File: config.mk
export PLATFORM = ihp-sg13g2
export DESIGN_NAME = kronos_fetch_redirect
export DESIGN_NICKNAME = d
export VERILOG_FILES = /design/src/rtl/kronos_fetch_redirect.sv
export SDC_FILE = /design/constraint.sdc
export NUM_CORES = 1
export LEC_CHECK = 0
export BUFFER_PORTS_ARGS = -buffer_cell sg13g2_buf_4
export CORE_MARGIN = 18
export CORE_UTILIZATION = 56
export CTS_CLUSTER_SIZE = 6
export DETAILED_ROUTE_END_ITERATION = 6
export HOLD_SLACK_MARGIN = 0.02
export PLACE_DENSITY_LB_ADDON = 0.08
export SETUP_SLACK_MARGIN = 0.4
export SLEW_MARGIN = 25
export SYNTH_ARGS = -nofsm -noshare
export SYNTH_HDL_FRONTEND = slang
export SYNTH_SLANG_ARGS = --single-unit
File: constraint.sdc
create_clock -name clk -period 5.5 [get_ports clk]
set_input_delay 1.1 -clock clk [delete_from_list [all_inputs] [get_ports clk]]
set_output_delay 1.1 -clock clk [all_outputs]
set_load 0.1 [all_outputs]
File: src/rtl/kronos_fetch_redirect.sv
// kronos_fetch_redirect
//   Instruction-fetch front end. It issues sequential fetches on a req/ack
//   instruction bus and presents {pc, ir} to decode with a valid/ready
//   handshake. A 1-entry skid buffer absorbs decode back-pressure. A taken
//   branch from execute flushes the buffered words and any in-flight fetch,
//   then restarts fetching at the branch target.
//
//   Optional feature macro: KRONOS_FETCH_ALIGN_CHECK_EN
//     When it is defined, a branch to a non-word-aligned target raises
//     fetch_misalign and idles the fetch unit until an aligned branch arrives.
//     When it is undefined, the low two target bits are ignored.
//
//   Ports
//     clk, rst        core clock; asynchronous active-high reset
//     instr_addr/req  fetch address and request, held until instr_ack
//     instr_data/ack  fetched word and completion strobe
//     fetch_pc/ir/vld instruction presented to decode
//     fetch_rdy       decode accepts when fetch_vld & fetch_rdy
//     branch          one-cycle taken-branch/jump pulse from execute
//     branch_target   redirect PC, sampled while branch=1
//     fetch_misalign  misaligned-target flag (feature macro only)

module kronos_fetch_redirect #(
  parameter logic [31:0] BOOT_ADDR = 32'h0
) (
  input  logic        clk,
  input  logic        rst,
  output logic [31:0] instr_addr,
  output logic        instr_req,
  input  logic [31:0] instr_data,
  input  logic        instr_ack,
  output logic [31:0] fetch_pc,
  output logic [31:0] fetch_ir,
  output logic        fetch_vld,
  input  logic        fetch_rdy,
  input  logic        branch,
  input  logic [31:0] branch_target
`ifdef KRONOS_FETCH_ALIGN_CHECK_EN
  ,
  output logic        fetch_misalign
`endif
);

  localparam logic [31:0] NOP = 32'h0000_0013;

  typedef enum logic [2:0] {
    ST_INIT,
    ST_FETCH,
    ST_STALL,
    ST_DISCARD,
    ST_IDLE
  } state_e;

  state_e      state_q,   state_d;
  logic        req_q,     req_d;
  logic [31:0] addr_q,    addr_d;
  logic        vld_q,     vld_d;
  logic [31:0] pc_q,      pc_d;
  logic [31:0] ir_q,      ir_d;
  logic        skid_vld_q, skid_vld_d;
  logic [31:0] skid_pc_q, skid_pc_d;
  logic [31:0] skid_ir_q, skid_ir_d;
  logic [31:0] target_q,  target_d;

  logic [31:0] tgt;
  logic        br_misaligned;
  logic        acked;

`ifdef KRONOS_FETCH_ALIGN_CHECK_EN
  logic        misalign_q, misalign_d;

  assign tgt           = branch_target;
  assign br_misaligned = |branch_target[1:0];
`else
  assign tgt           = branch_target & ~32'h3;
  assign br_misaligned = 1'b0;
`endif

  assign acked = req_q & instr_ack;

  always_comb begin
    state_d    = state_q;
    req_d      = req_q;
    addr_d     = addr_q;
    vld_d      = vld_q;
    pc_d       = pc_q;
    ir_d       = ir_q;
    skid_vld_d = skid_vld_q;
    skid_pc_d  = skid_pc_q;
    skid_ir_d  = skid_ir_q;
    target_d   = target_q;
`ifdef KRONOS_FETCH_ALIGN_CHECK_EN
    misalign_d = misalign_q;
`endif

    // Output drains whenever decode takes it and nothing replaces it below.
    if (vld_q && fetch_rdy) vld_d = 1'b0;

    if (state_q == ST_INIT) begin
      // Leaving reset: a branch here replaces the boot fetch entirely.
      state_d = ST_FETCH;
      req_d   = 1'b1;
      addr_d  = BOOT_ADDR;
      if (branch) begin
        target_d = tgt;
        addr_d   = tgt;
        if (br_misaligned) begin
          state_d = ST_IDLE;
          req_d   = 1'b0;
        end
`ifdef KRONOS_FETCH_ALIGN_CHECK_EN
        misalign_d = br_misaligned;
`endif
      end
    end else if (branch) begin
      vld_d      = 1'b0;
      skid_vld_d = 1'b0;
      target_d   = tgt;
`ifdef KRONOS_FETCH_ALIGN_CHECK_EN
      misalign_d = br_misaligned;
`endif
      if (br_misaligned) begin
        state_d = ST_IDLE;
        req_d   = 1'b0;
      end else if (req_q && !instr_ack) begin
        // Outstanding request must complete with address unchanged; its
        // data is thrown away. A repeat branch here just moves the target.
        state_d = ST_DISCARD;
      end else begin
        state_d = ST_FETCH;
        req_d   = 1'b1;
        addr_d  = tgt;
      end
    end else begin
      unique case (state_q)
        ST_FETCH: begin
          if (acked) begin
            addr_d = addr_q + 32'd4;
            if (!vld_q || fetch_rdy) begin
              vld_d = 1'b1;
              pc_d  = addr_q;
              ir_d  = instr_data;
            end else begin
              // Skid is always empty in FETCH: it only fills on the way into
              // STALL and drains on the way out.
              skid_vld_d = 1'b1;
              skid_pc_d  = addr_q;
              skid_ir_d  = instr_data;
              req_d      = 1'b0;
              state_d    = ST_STALL;
            end
          end
        end
        ST_STALL: begin
          if (fetch_rdy) begin
            vld_d      = 1'b1;
            pc_d       = skid_pc_q;
            ir_d       = skid_ir_q;
            skid_vld_d = 1'b0;
            req_d      = 1'b1;
            state_d    = ST_FETCH;
          end
        end
        ST_DISCARD: begin
          if (acked) begin
            addr_d  = target_q;
            state_d = ST_FETCH;
          end
        end
        default: ;
      endcase
    end
  end

  always_ff @(posedge clk or posedge rst) begin
    if (rst) begin
      state_q    <= ST_INIT;
      req_q      <= 1'b0;
      addr_q     <= BOOT_ADDR;
      vld_q      <= 1'b0;
      pc_q       <= BOOT_ADDR;
      ir_q       <= NOP;
      skid_vld_q <= 1'b0;
      skid_pc_q  <= '0;
      skid_ir_q  <= '0;
      target_q   <= '0;
`ifdef KRONOS_FETCH_ALIGN_CHECK_EN
      misalign_q <= 1'b0;
`endif
    end else begin
      state_q    <= state_d;
      req_q      <= req_d;
      addr_q     <= addr_d;
      vld_q      <= vld_d;
      pc_q       <= pc_d;
      ir_q       <= ir_d;
      skid_vld_q <= skid_vld_d;
      skid_pc_q  <= skid_pc_d;
      skid_ir_q  <= skid_ir_d;
      target_q   <= target_d;
`ifdef KRONOS_FETCH_ALIGN_CHECK_EN
      misalign_q <= misalign_d;
`endif
    end
  end

  assign instr_addr = addr_q;
  assign instr_req  = req_q;
  assign fetch_pc   = pc_q;
  assign fetch_ir   = ir_q;
  assign fetch_vld  = vld_q;
`ifdef KRONOS_FETCH_ALIGN_CHECK_EN
  assign fetch_misalign = misalign_q;
`endif

endmodule

* Yosys cells after proc, flatten, opt, wreduce, memory -nomap -nowiden *
Cells that the tools add are included.

word-level totals
  bits of input ports = 69
  bits in registers = 195

cells by class
  mux-type cells = 37
  reduce and logical (&&, ||, !) cells = 15
  add/subtract/negate cells = 1
  eq/ne operators = 11
  bitwise gates (word level) = 4

operators by type and width
  operator                                                          number
  32-bit two-way mux                                                12
  32-bit one-hot mux with 2 select lines                            3
  32-bit by 3-bit adder with 32-bit output (second input constant)  1
  3-bit two-way mux                                                 6
  4-bit != test (second input constant)                             4
  5-bit AND reduction                                               3
  1-bit two-way mux                                                 12
  3-bit one-hot mux with 3 select lines                             1
  4-bit nonzero test                                                2
  3-bit by 2-bit == test with 1-bit output (second input constant)  2
  2-bit != test (second input constant)                             3
  6-bit AND reduction                                               1
  5-bit nonzero test                                                1
  1-bit one-hot mux with 2 select lines                             2
  4-bit AND reduction                                               1
  3-bit by 1-bit == test with 1-bit output (second input constant)  1
  3-bit zero test                                                   1
  3-bit != test (second input constant)                             1
  1-bit inverter                                                    3
  1-bit logical AND                                                 2
  1-bit zero test                                                   2
  2-bit two-way mux                                                 1
  2-bit nonzero test                                                1
  1-bit AND                                                         1
  1-bit logical OR                                                  1

* Logic depth before layout (Yosys ltp) *
Gate-level depths: netlist (run 1).

  depth in word-level cells = 7
  depth in mapped cells = 10

* Worst setup path after synthesis (run 1) *
Ideal clock, no wire load.

  kind = input to register
  start point = in branch
  end point = reg skid_pc_q[14]
  required time = 5.377 ns
  path slack = 3.369 ns
  stages = 7
  arrival time = 2.008 ns
  library setup time = 0.123 ns
  path through = buf_2 -> nand2b_1 -> inv_1 -> and4_1 -> buf_2 -> buf_2 -> mux2_2

on the way
  longest elaborated chain between the ends = 2

RTL lines
  element                        RTL line  RTL
  from (decl)                    36        input logic branch,
  1-bit inverter (no line)       --
  5-bit AND reduction (no line)  --
  to (signal assigned)           198       skid_pc_q <= skid_pc_d;
  to (decl)                      61        logic [31:0] skid_pc_q, skid_pc_d;

Every way passes these cells.
A chain may end at the register's enable or synchronous reset.

* Final worst setup path (run 1) *
  start point = in instr_ack
  end point = reg skid_pc_q[14]

on the way
  longest elaborated chain between the ends = 2

RTL lines
  element                        RTL line  RTL
  from (decl)                    31        input logic instr_ack,
  1-bit AND                      79        assign acked = req_q & instr_ack;
  5-bit AND reduction (no line)  --

Every way passes these cells.

==> impl_metrics.json, run 1 <==
{
  "wl_metal3_um": 14600,
  "worst_slew_pin_slew_ns": 0.458,
  "num_rows": 44,
  "wl_metal2_um": 15500,
  "synth_seq_cells": 188,
  "viasPerCell": 6.16,
  "setup_ws_ns": 3.12,
  "synth_compound_area_frac": 0.127,
  "hpwl_um": 24300,
  "clockBufferDepth": 3,
  "final.setup.tns_ns": 0,
  "fmaxAchievable_mhz": 420,
  "io_pins": 167,
  "postCtsSetupBuffers": 0,
  "multi_input_area_um2": 6130,
  "ir_drop_v": 0.00289,
  "endpoint_kind": "register",
  "syn2layout_area_growth_pct": 23.8,
  "path_class": "in -> reg",
  "start_util": 0.577,
  "postLayoutCellArea_um2": 20200,
  "die-area_um2": 42700,
  "period_share": 0.433,
  "reg2reg_depth": 9,
  "worstSetupStartpointType": "input port",
  "cp_data_arrival_time_ns": 2.64,
  "finalClockSkew_ns": 0.00505,
  "relSlewSlack": 0.817,
  "powerDensity_nw_per_um2": 315,
  "gp_congestion": 0.543,
  "wl_metal4_um": 739,
  "postCtsHoldBufs": 0,
  "setup_viol_count_final": 0,
  "cts.htree.levels": 5,
  "antenna_cells": 0,
  "clk_pin_slew_ns": 0.03,
  "clock-sinks": 188,
  "core_region_area_um2": 28300,
  "grt_max_degree": 17,
  "routedWlPerCell_um": 27.5,
  "grt_pass1_wl_um": 48700,
  "seq_area_frac_synth": 0.565,
  "die_y_um": 207,
  "via_count": 6923,
  "seq_area_um2": 9210,
  "cts_resized": 0,
  "clockRootBuffer": "buf_8",
  "ys_types": 30,
  "cts_tree": "done",
  "hold_viol_final": 0,
  "worstPathRequired_ns": 5.75,
  "fin_hold_ws_ns": 0.282,
  "antenna_left": 0,
  "synth_cells": 886,
  "critPathSlowestCell": "buf_1",
  "p_leak_nw": 668,
  "finalNonFillerCells": 1124,
  "placedCellCount": 1071,
  "hold_class": "reg -> reg",
  "min_path_cells": 2,
  "synth_comb_area_leader": "simple AND/OR/NAND/NOR gates",
  "drt_first_pass_iters": 4,
  "drive_gt1_frac": 0.188,
  "die_w_um": 207,
  "ys.warnings.count": 1,
  "post_dp_cell_area_um2": 18700,
  "synth-simple-area-share": 0.134,
  "wl_um": 30900,
  "yosys-mux-area-fraction": 0.0914,
  "cap_violations": 0,
  "status": "finished with violations",
  "path_cells": "buf_4 -> nor2b_1 -> and2_1 -> and4_1 -> buf_1 -> buf_1 -> buf_1 -> mux2_2",
  "violations": "fanout limit",
  "yosys.area_share.xor_xnor": 0.0240,
  "final_max_slew_viol_count": 0,
  "clock_latency_ns": 0.37,
  "avgSynthCellArea_um2": 18.4,
  "synthesis.area_um2": 16300,
  "post-place-ws_ns": 2.74,
  "drtIter0Drc": 321,
  "final_nets": 1191,
  "slowest_delay_ns": 0.26,
  "final_util": 0.714,
  "io_buffers": 160,
  "critPathMaxFanout": 8,
  "drv_fanout": 1,
  "taps": 0,
  "grt.overflow.total": 0,
  "cpMostUsedCell": "buf_1",
  "track_usage": 0.0972,
  "nFillCells": 1231,
  "period_needed_ns": 2.38,
  "grt_pass1_vias": 7302,
  "p_total_mw": 6.35,
  "rsz0062_at_grt": "no",
  "cts_made_buffers": 49,
  "antenna_found_initial": 0,
  "drcViolationCount": 0
}
-- cell usage after synthesis --
cell / n / share of area
or2_1: 1 / 0.00056
or3_1: 2 / 0.0016
and2_1: 63 / 0.035
a22oi_1: 2 / 0.0013
mux2_1: 81 / 0.090
a21o_1: 7 / 0.0055
and4_1: 5 / 0.0045
and3_1: 1 / 0.00078
buf_2: 33 / 0.018
a221oi_1: 26 / 0.023
mux2_2: 1 / 0.0012
nand3_1: 13 / 0.0072
nor2b_1: 8 / 0.0045
buf_1: 46 / 0.020
buf_8: 5 / 0.0072
buf_4: 1 / 0.00089
xnor2_1: 7 / 0.0062
nand2b_1: 7 / 0.0039
nand4_1: 13 / 0.0087
nor2_1: 38 / 0.017
inv_1: 34 / 0.011
nor4_1: 2 / 0.0013
nor4_2: 1 / 0.0013
dfrbpq_1: 188 / 0.56
a21oi_1: 59 / 0.033
tielo: 1 / 0.00045
nand2_1: 100 / 0.045
o21ai_1: 115 / 0.064
xor2_1: 20 / 0.018
nor3_1: 6 / 0.0033
-- layout by cell type (no fill, tap or decap), drive strengths merged, types with 20 or more instances in the layout --
| master | instances |
|---|---|
| a21oi | 59 |
| a221oi | 26 |
| and2 | 63 |
| buf | 316 |
| dfrbpq | 188 |
| inv | 38 |
| mux2 | 82 |
| nand2 | 100 |
| nor2 | 38 |
| o21ai | 115 |
| xor2 | 20 |
-- final cells by class --
class | instances | share of cell area
sequential | 188 | 0.456
multi-input combinational | 578 | 0.304
timing repair buffer | 267 | 0.154
clock buffer | 49 | 0.0745
inverter | 34 | 0.00917
tie | 4 | 0.00144
clock inverter | 4 | 0.00108
-- logic make-up (layout without fill, tap and decap cells) --
logic type	after synthesis	in the layout
xor gates and xnor gates	27	27
AOI/OAI and AO/OA	209	209
buffers and inverters	119	354
other	1	4
muxes	82	82
and+or+nand+nor	260	260
DFF	188	188
-- per-layer routing --
layer	up-vias	track usage	part of all wire
Metal2	3161	0.233	0.50
Metal5	-	0	0.000097
Metal4	2	0	0.024
Metal1	3642	-	-
Metal3	118	0.163	0.47
-- flip-flops by register name (all words and copies together), names as in the netlist --
signal,count
target_q,30
fetch_pc,30
instr_addr,30
skid_pc_q,30
skid_ir_q,32
fetch_ir,32
instr_req,1
state_q,2
fetch_vld,1
-- worst paths after layout --
kind                               from             to  slack, ns
max reg2reg                  state_q[0]    fetch_ir[9]       3.59
max                           instr_ack  skid_pc_q[14]       3.12
min reg2reg                fetch_pc[19]   fetch_pc[19]       0.28
max in group asynchronous           rst  skid_ir_q[26]       3.28
min                        fetch_pc[19]   fetch_pc[19]       0.28
min in group asynchronous           rst   target_q[31]       1.10
-- where the power goes --
part / internal (mW) / switching (mW)
logic: 0.665 / 1.55
clock network: 0.865 / 0.416
registers: 2.56 / 0.289
-- worst max-delay path, delay by kind of cell --
kind                   cells  cell delay (ns)
buffers and inverters      4             0.77
and+or+nand+nor            3             0.54
muxes                      1             0.22
(Power assumes the default switching activity.)
==> run 2, diff against run 1 <==
==> constraint.sdc (replaced) <==
create_clock -name clk -period 2.3 [get_ports clk]
set_input_delay 0.46 -clock clk [delete_from_list [all_inputs] [get_ports clk]]
set_output_delay 0.46 -clock clk [all_outputs]
set_load 0.1 [all_outputs]
==> impl_metrics.json, run 2 (synthesized netlist as in run 1, its figures left out) <==
{
  "postCtsHoldBufs": 0,
  "critPathSlowestCell": "nand2_1",
  "cts_made_buffers": 49,
  "ir_drop_v": 0.0167,
  "worstPathRequired_ns": 2.53,
  "postCtsSetupBuffers": 0,
  "final_cell_mix": "188 x dfrbpq_1, 161 x buf_4, 115 x o21ai_1",
  "track_usage": 0.101,
  "hpwl_um": 25000,
  "critPathMaxFanout": 8,
  "reg2reg_from": "state_q[0]",
  "powerDensity_nw_per_um2": 751,
  "die_w_um": 207,
  "grt_pass1_vias": 7440,
  "final_common_cell": "dfrbpq_1",
  "clock_latency_ns": 0.37,
  "taps": 0,
  "worst_slew_pin_slew_ns": 0.397,
  "cp_data_arrival_time_ns": 1.87,
  "final.setup.tns_ns": 0,
  "path_cells": "buf_1 -> nand2b_1 -> nor2_1 -> nand2_1 -> buf_1 -> o21ai_1",
  "wl_um": 32000,
  "io_buffers": 160,
  "p_leak_nw": 662,
  "drt_first_pass_iters": 5,
  "routedWlPerCell_um": 28.2,
  "core_region_area_um2": 28300,
  "antenna_left": 0,
  "p_total_mw": 15.2,
  "violations": "fanout limit",
  "drtIter0Drc": 376,
  "io_pins": 167,
  "drcViolationCount": 0,
  "min_from": "branch_target[26]",
  "hold_viol_final": 0,
  "syn2layout_area_growth_pct": 24.5,
  "min_to": "target_q[26]",
  "finalClockSkew_ns": 0.00567,
  "clk_pin_slew_ns": 0.03,
  "antenna_found_initial": 0,
  "drv_fanout": 1,
  "clock-sinks": 188,
  "hold_class": "in -> reg",
  "reg2reg_to": "instr_addr[15]",
  "clockRootBuffer": "buf_8",
  "fmaxAchievable_mhz": 610,
  "die-area_um2": 42700,
  "clockBufferDepth": 3,
  "endpoint_kind": "register",
  "viasPerCell": 6.27,
  "final_max_slew_viol_count": 0,
  "gp_congestion": 0.544,
  "relSlewSlack": 0.842,
  "postLayoutCellArea_um2": 20300,
  "min_path_cells": 3,
  "status": "finished with violations",
  "period_share": 0.712,
  "rsz0062_at_grt": "no",
  "reg2reg_depth": 6,
  "grt_pass1_wl_um": 50300,
  "antenna_cells": 0,
  "path_class": "reg -> reg",
  "post_dp_cell_area_um2": 18800,
  "grt.overflow.total": 0,
  "final_nets": 1202,
  "worstSetupStartpointType": "register",
  "cts.htree.levels": 5,
  "fin_hold_ws_ns": 0.271,
  "die_y_um": 207,
  "cpMostUsedCell": "buf_1",
  "drive_gt1_frac": 0.193,
  "cap_violations": 0,
  "setup_viol_count_final": 0,
  "grt_max_degree": 17,
  "cts_resized": 0,
  "period_needed_ns": 1.64,
  "start_util": 0.577,
  "num_rows": 44,
  "via_count": 7111,
  "nFillCells": 1238,
  "cts_tree": "done",
  "slowest_delay_ns": 0.31,
  "r2r_slack_ns": 0.66
}
[run 2: per-layer routing]
layer	GRT usage	wire length (um)	vias to the layer above
Metal1	-	-	3666
Metal4	0.00125	815	2
Metal2	0.240	16200	3291
Metal3	0.169	15000	152
Metal5	0	4	-
[run 2: where the power goes]
part	switching, mW	total (mW)	internal [mW]
combinational	3.77	5.37	1.60
clock	1.01	3.08	2.07
sequential	0.679	6.80	6.12
[run 2: final cells by class]
class                           instances  area, um^2  share of cell area
Clock inverter                          4        21.8             0.00107
Timing Repair Buffer                  278        3210               0.158
Sequential cell                       188        9210               0.454
Inverter                               34         191             0.00938
Tie cell                                4        29.0             0.00143
Clock buffer                           49        1500              0.0741
Multi-Input combinational cell        578        6130               0.302
[run 2: critical path: cells and delay by family (launching register included)]
| kind | cells | cell delay [ns] |
|---|---|---|
| AND/OR/NAND/NOR | 3 | 0.78 |
| buffers and inverters | 2 | 0.37 |
| flip-flops | 1 | 0.20 |
| AO/OA/AOI/OAI | 1 | 0.14 |
[run 2: through the flow]
stage / instances / setup slack [ns] / util
after floorplan: 889 / 0.681 / -
after global placement: 1082 / 0.560 / 0.664
after detailed placement: 1082 / 0.492 / 0.664
after CTS: 1135 / 0.699 / 0.718
after global routing: 1135 / 0.554 / 0.718
final: 1135 / 0.661 / 0.718
[run 2: how the worst max path moves through the flow]
stage	end	start	slack, ns
2_1_floorplan	instr_addr[15]	instr_addr[4]	0.68
3_3_place_gp	skid_pc_q[14]	instr_ack	0.56
3_5_place_dp	fetch_ir[26]	instr_ack	0.49
4_1_cts	instr_addr[15]	state_q[0]	0.70
5_1_grt	fetch_ir[24]	state_q[0]	0.55
6_report	instr_addr[15]	state_q[0]	0.66
==> run 3, diff against run 2 <==
--- a/config.mk
+++ b/config.mk
@@ -7,7 +7,7 @@
 export LEC_CHECK = 0
 export BUFFER_PORTS_ARGS = -buffer_cell sg13g2_buf_4
 export CORE_MARGIN = 18
-export CORE_UTILIZATION = 56
+export CORE_UTILIZATION = 51
 export CTS_CLUSTER_SIZE = 6
 export DETAILED_ROUTE_END_ITERATION = 6
 export HOLD_SLACK_MARGIN = 0.02
==> constraint.sdc (replaced) <==
create_clock -name clk -period 1.5 [get_ports clk]
set_input_delay 0.3 -clock clk [delete_from_list [all_inputs] [get_ports clk]]
set_output_delay 0.3 -clock clk [all_outputs]
set_load 0.1 [all_outputs]
==> impl_metrics.json, run 3 (synthesized netlist as in run 1, its figures left out) <==
{
  "status": "finished with violations",
  "violations": "fanout limit",
  "nFillCells": 1123,
  "path_cells": "nand4_1 -> buf_4 -> nor4_2 -> buf_2 -> buf_1 -> buf_8 -> nand3_1 -> xor2_1 -> o21ai_1",
  "final.setup.tns_ns": 0,
  "post_dp_cell_area_um2": 19500,
  "hold_viol_final": 0,
  "routedWlPerCell_um": 28.8,
  "postCtsHoldBufs": 0,
  "hpwl_um": 24600,
  "final_max_slew_viol_count": 0,
  "ir_drop_v": 0.0545,
  "via_count": 7912,
  "clk_pin_slew_ns": 0.03,
  "track_usage": 0.0987,
  "relSlewSlack": 0.910,
  "final_common_cell": "buf_1",
  "io_buffers": 160,
  "placedCellCount": 1111,
  "setup_ws_ns": 0.147,
  "taps": 0,
  "worstPathRequired_ns": 1.74,
  "drtIter0Drc": 370,
  "powerDensity_nw_per_um2": 1090,
  "cp_data_arrival_time_ns": 1.59,
  "post-place-ws_ns": 0.00291,
  "endpoint_kind": "register",
  "path_class": "reg -> reg",
  "worst_slew_pin_slew_ns": 0.225,
  "fin_hold_ws_ns": 0.102,
  "die_w_um": 215,
  "slowest_delay_ns": 0.19,
  "clockBufferDepth": 3,
  "grt_max_degree": 17,
  "grt.overflow.total": 0,
  "finalClockSkew_ns": 0.00604,
  "cts_made_buffers": 49,
  "drv_fanout": 1,
  "grt_pass1_wl_um": 52600,
  "cts_tree": "done",
  "postLayoutCellArea_um2": 25200,
  "critPathSlowestCell": "dfrbpq_2",
  "wl_metal3_um": 16500,
  "wl_metal2_um": 20000,
  "viasPerCell": 6.02,
  "grt_pass1_vias": 7653,
  "fmaxAchievable_mhz": 739,
  "drt_first_pass_iters": 5,
  "start_util": 0.515,
  "wl_metal4_um": 1400,
  "wl_um": 37900,
  "cts.htree.levels": 5,
  "io_pins": 167,
  "setup_viol_count_final": 0,
  "rsz0062_at_grt": "yes",
  "final_cell_mix": "157 x buf_1, 153 x dfrbpq_1, 137 x buf_8",
  "antenna_found_initial": 0,
  "p_total_mw": 27.4,
  "antenna_cells": 0,
  "cap_violations": 0,
  "period_share": 0.902,
  "clock_latency_ns": 0.38,
  "antenna_left": 0,
  "die-area_um2": 46100,
  "die_y_um": 215,
  "p_leak_nw": 713,
  "drcViolationCount": 0,
  "drive_gt1_frac": 0.355,
  "period_needed_ns": 1.35,
  "worstSetupStartpointType": "register",
  "clock-sinks": 188,
  "cpLargestDelayFamily": "buffers and inverters",
  "finalNonFillerCells": 1314,
  "final_util": 0.797,
  "core_region_area_um2": 31600,
  "gp_congestion": 0.507,
  "hold_class": "in -> reg",
  "crit_buf_inv": 4,
  "clockRootBuffer": "buf_8",
  "syn2layout_area_growth_pct": 54.7,
  "critPathMaxFanout": 5,
  "num_rows": 47,
  "final_nets": 1375
}
[run 3: cell types whose count changed in the layout (fill, tap and decap cells not counted), moves of 4 or more]
| cell | change |
|---|---|
| buf_1 | +46 |
| buf_16 | +49 |
| buf_2 | +29 |
| buf_4 | -48 |
| buf_8 | +103 |
| dfrbpq_1 | -35 |
| dfrbpq_2 | +35 |
| nand2_1 | -60 |
| nand2_2 | +60 |
| nor2_1 | -4 |
| nor2_2 | +4 |
[run 3: timing repair]
item / in CTS / in global routing
endpoints found under the setup margin: 192 / 210
resized for setup: 171 / 170
setup buffers: 81 / 63
pin swaps: 22 / 62
[run 3: worst paths after layout]
path                       slack, ns             end         startpoint  cells past startpoint
hold reg to reg                 0.28     fetch_ir[0]        fetch_ir[0]                      2
setup / recovery                0.15  instr_addr[26]     instr_addr[19]                      9
min in group asynchronous       0.23   skid_ir_q[22]                rst                      3
max in group asynchronous       0.88    fetch_ir[14]                rst                      4
hold / removal                  0.10    target_q[25]  branch_target[25]                      3
setup reg to reg                0.15  instr_addr[26]     instr_addr[19]                      9
[run 3: final cells by class]
class | instances | area (um^2) | share of cell area
flip-flops and latches | 188 | 9270 | 0.368
repair buffers | 451 | 7720 | 0.306
multi-input cells | 578 | 6430 | 0.255
clock buffers | 55 | 1550 | 0.0614
inverters | 34 | 198 | 0.00784
tie cells | 4 | 29.0 | 0.00115
clock inverters | 4 | 21.8 | 0.000863
[run 3: report_power, final]
group          switching [mW]  internal (mW)
Sequential              0.976           9.47
Clock                    1.58           3.22
Combinational            6.79           5.36
[run 3: metal layers]
metal,vias up,part of all wire,GRT usage
Metal1,4046,-,-
Metal2,3642,0.53,0.242
Metal3,224,0.44,0.159
Metal4,0,0.037,0.00202
Metal5,-,0,0
[run 3: worst min-delay path: stages]
cell	delay, ns
buf_4	0.06
nand2_1	0.05
o21ai_1	0.04
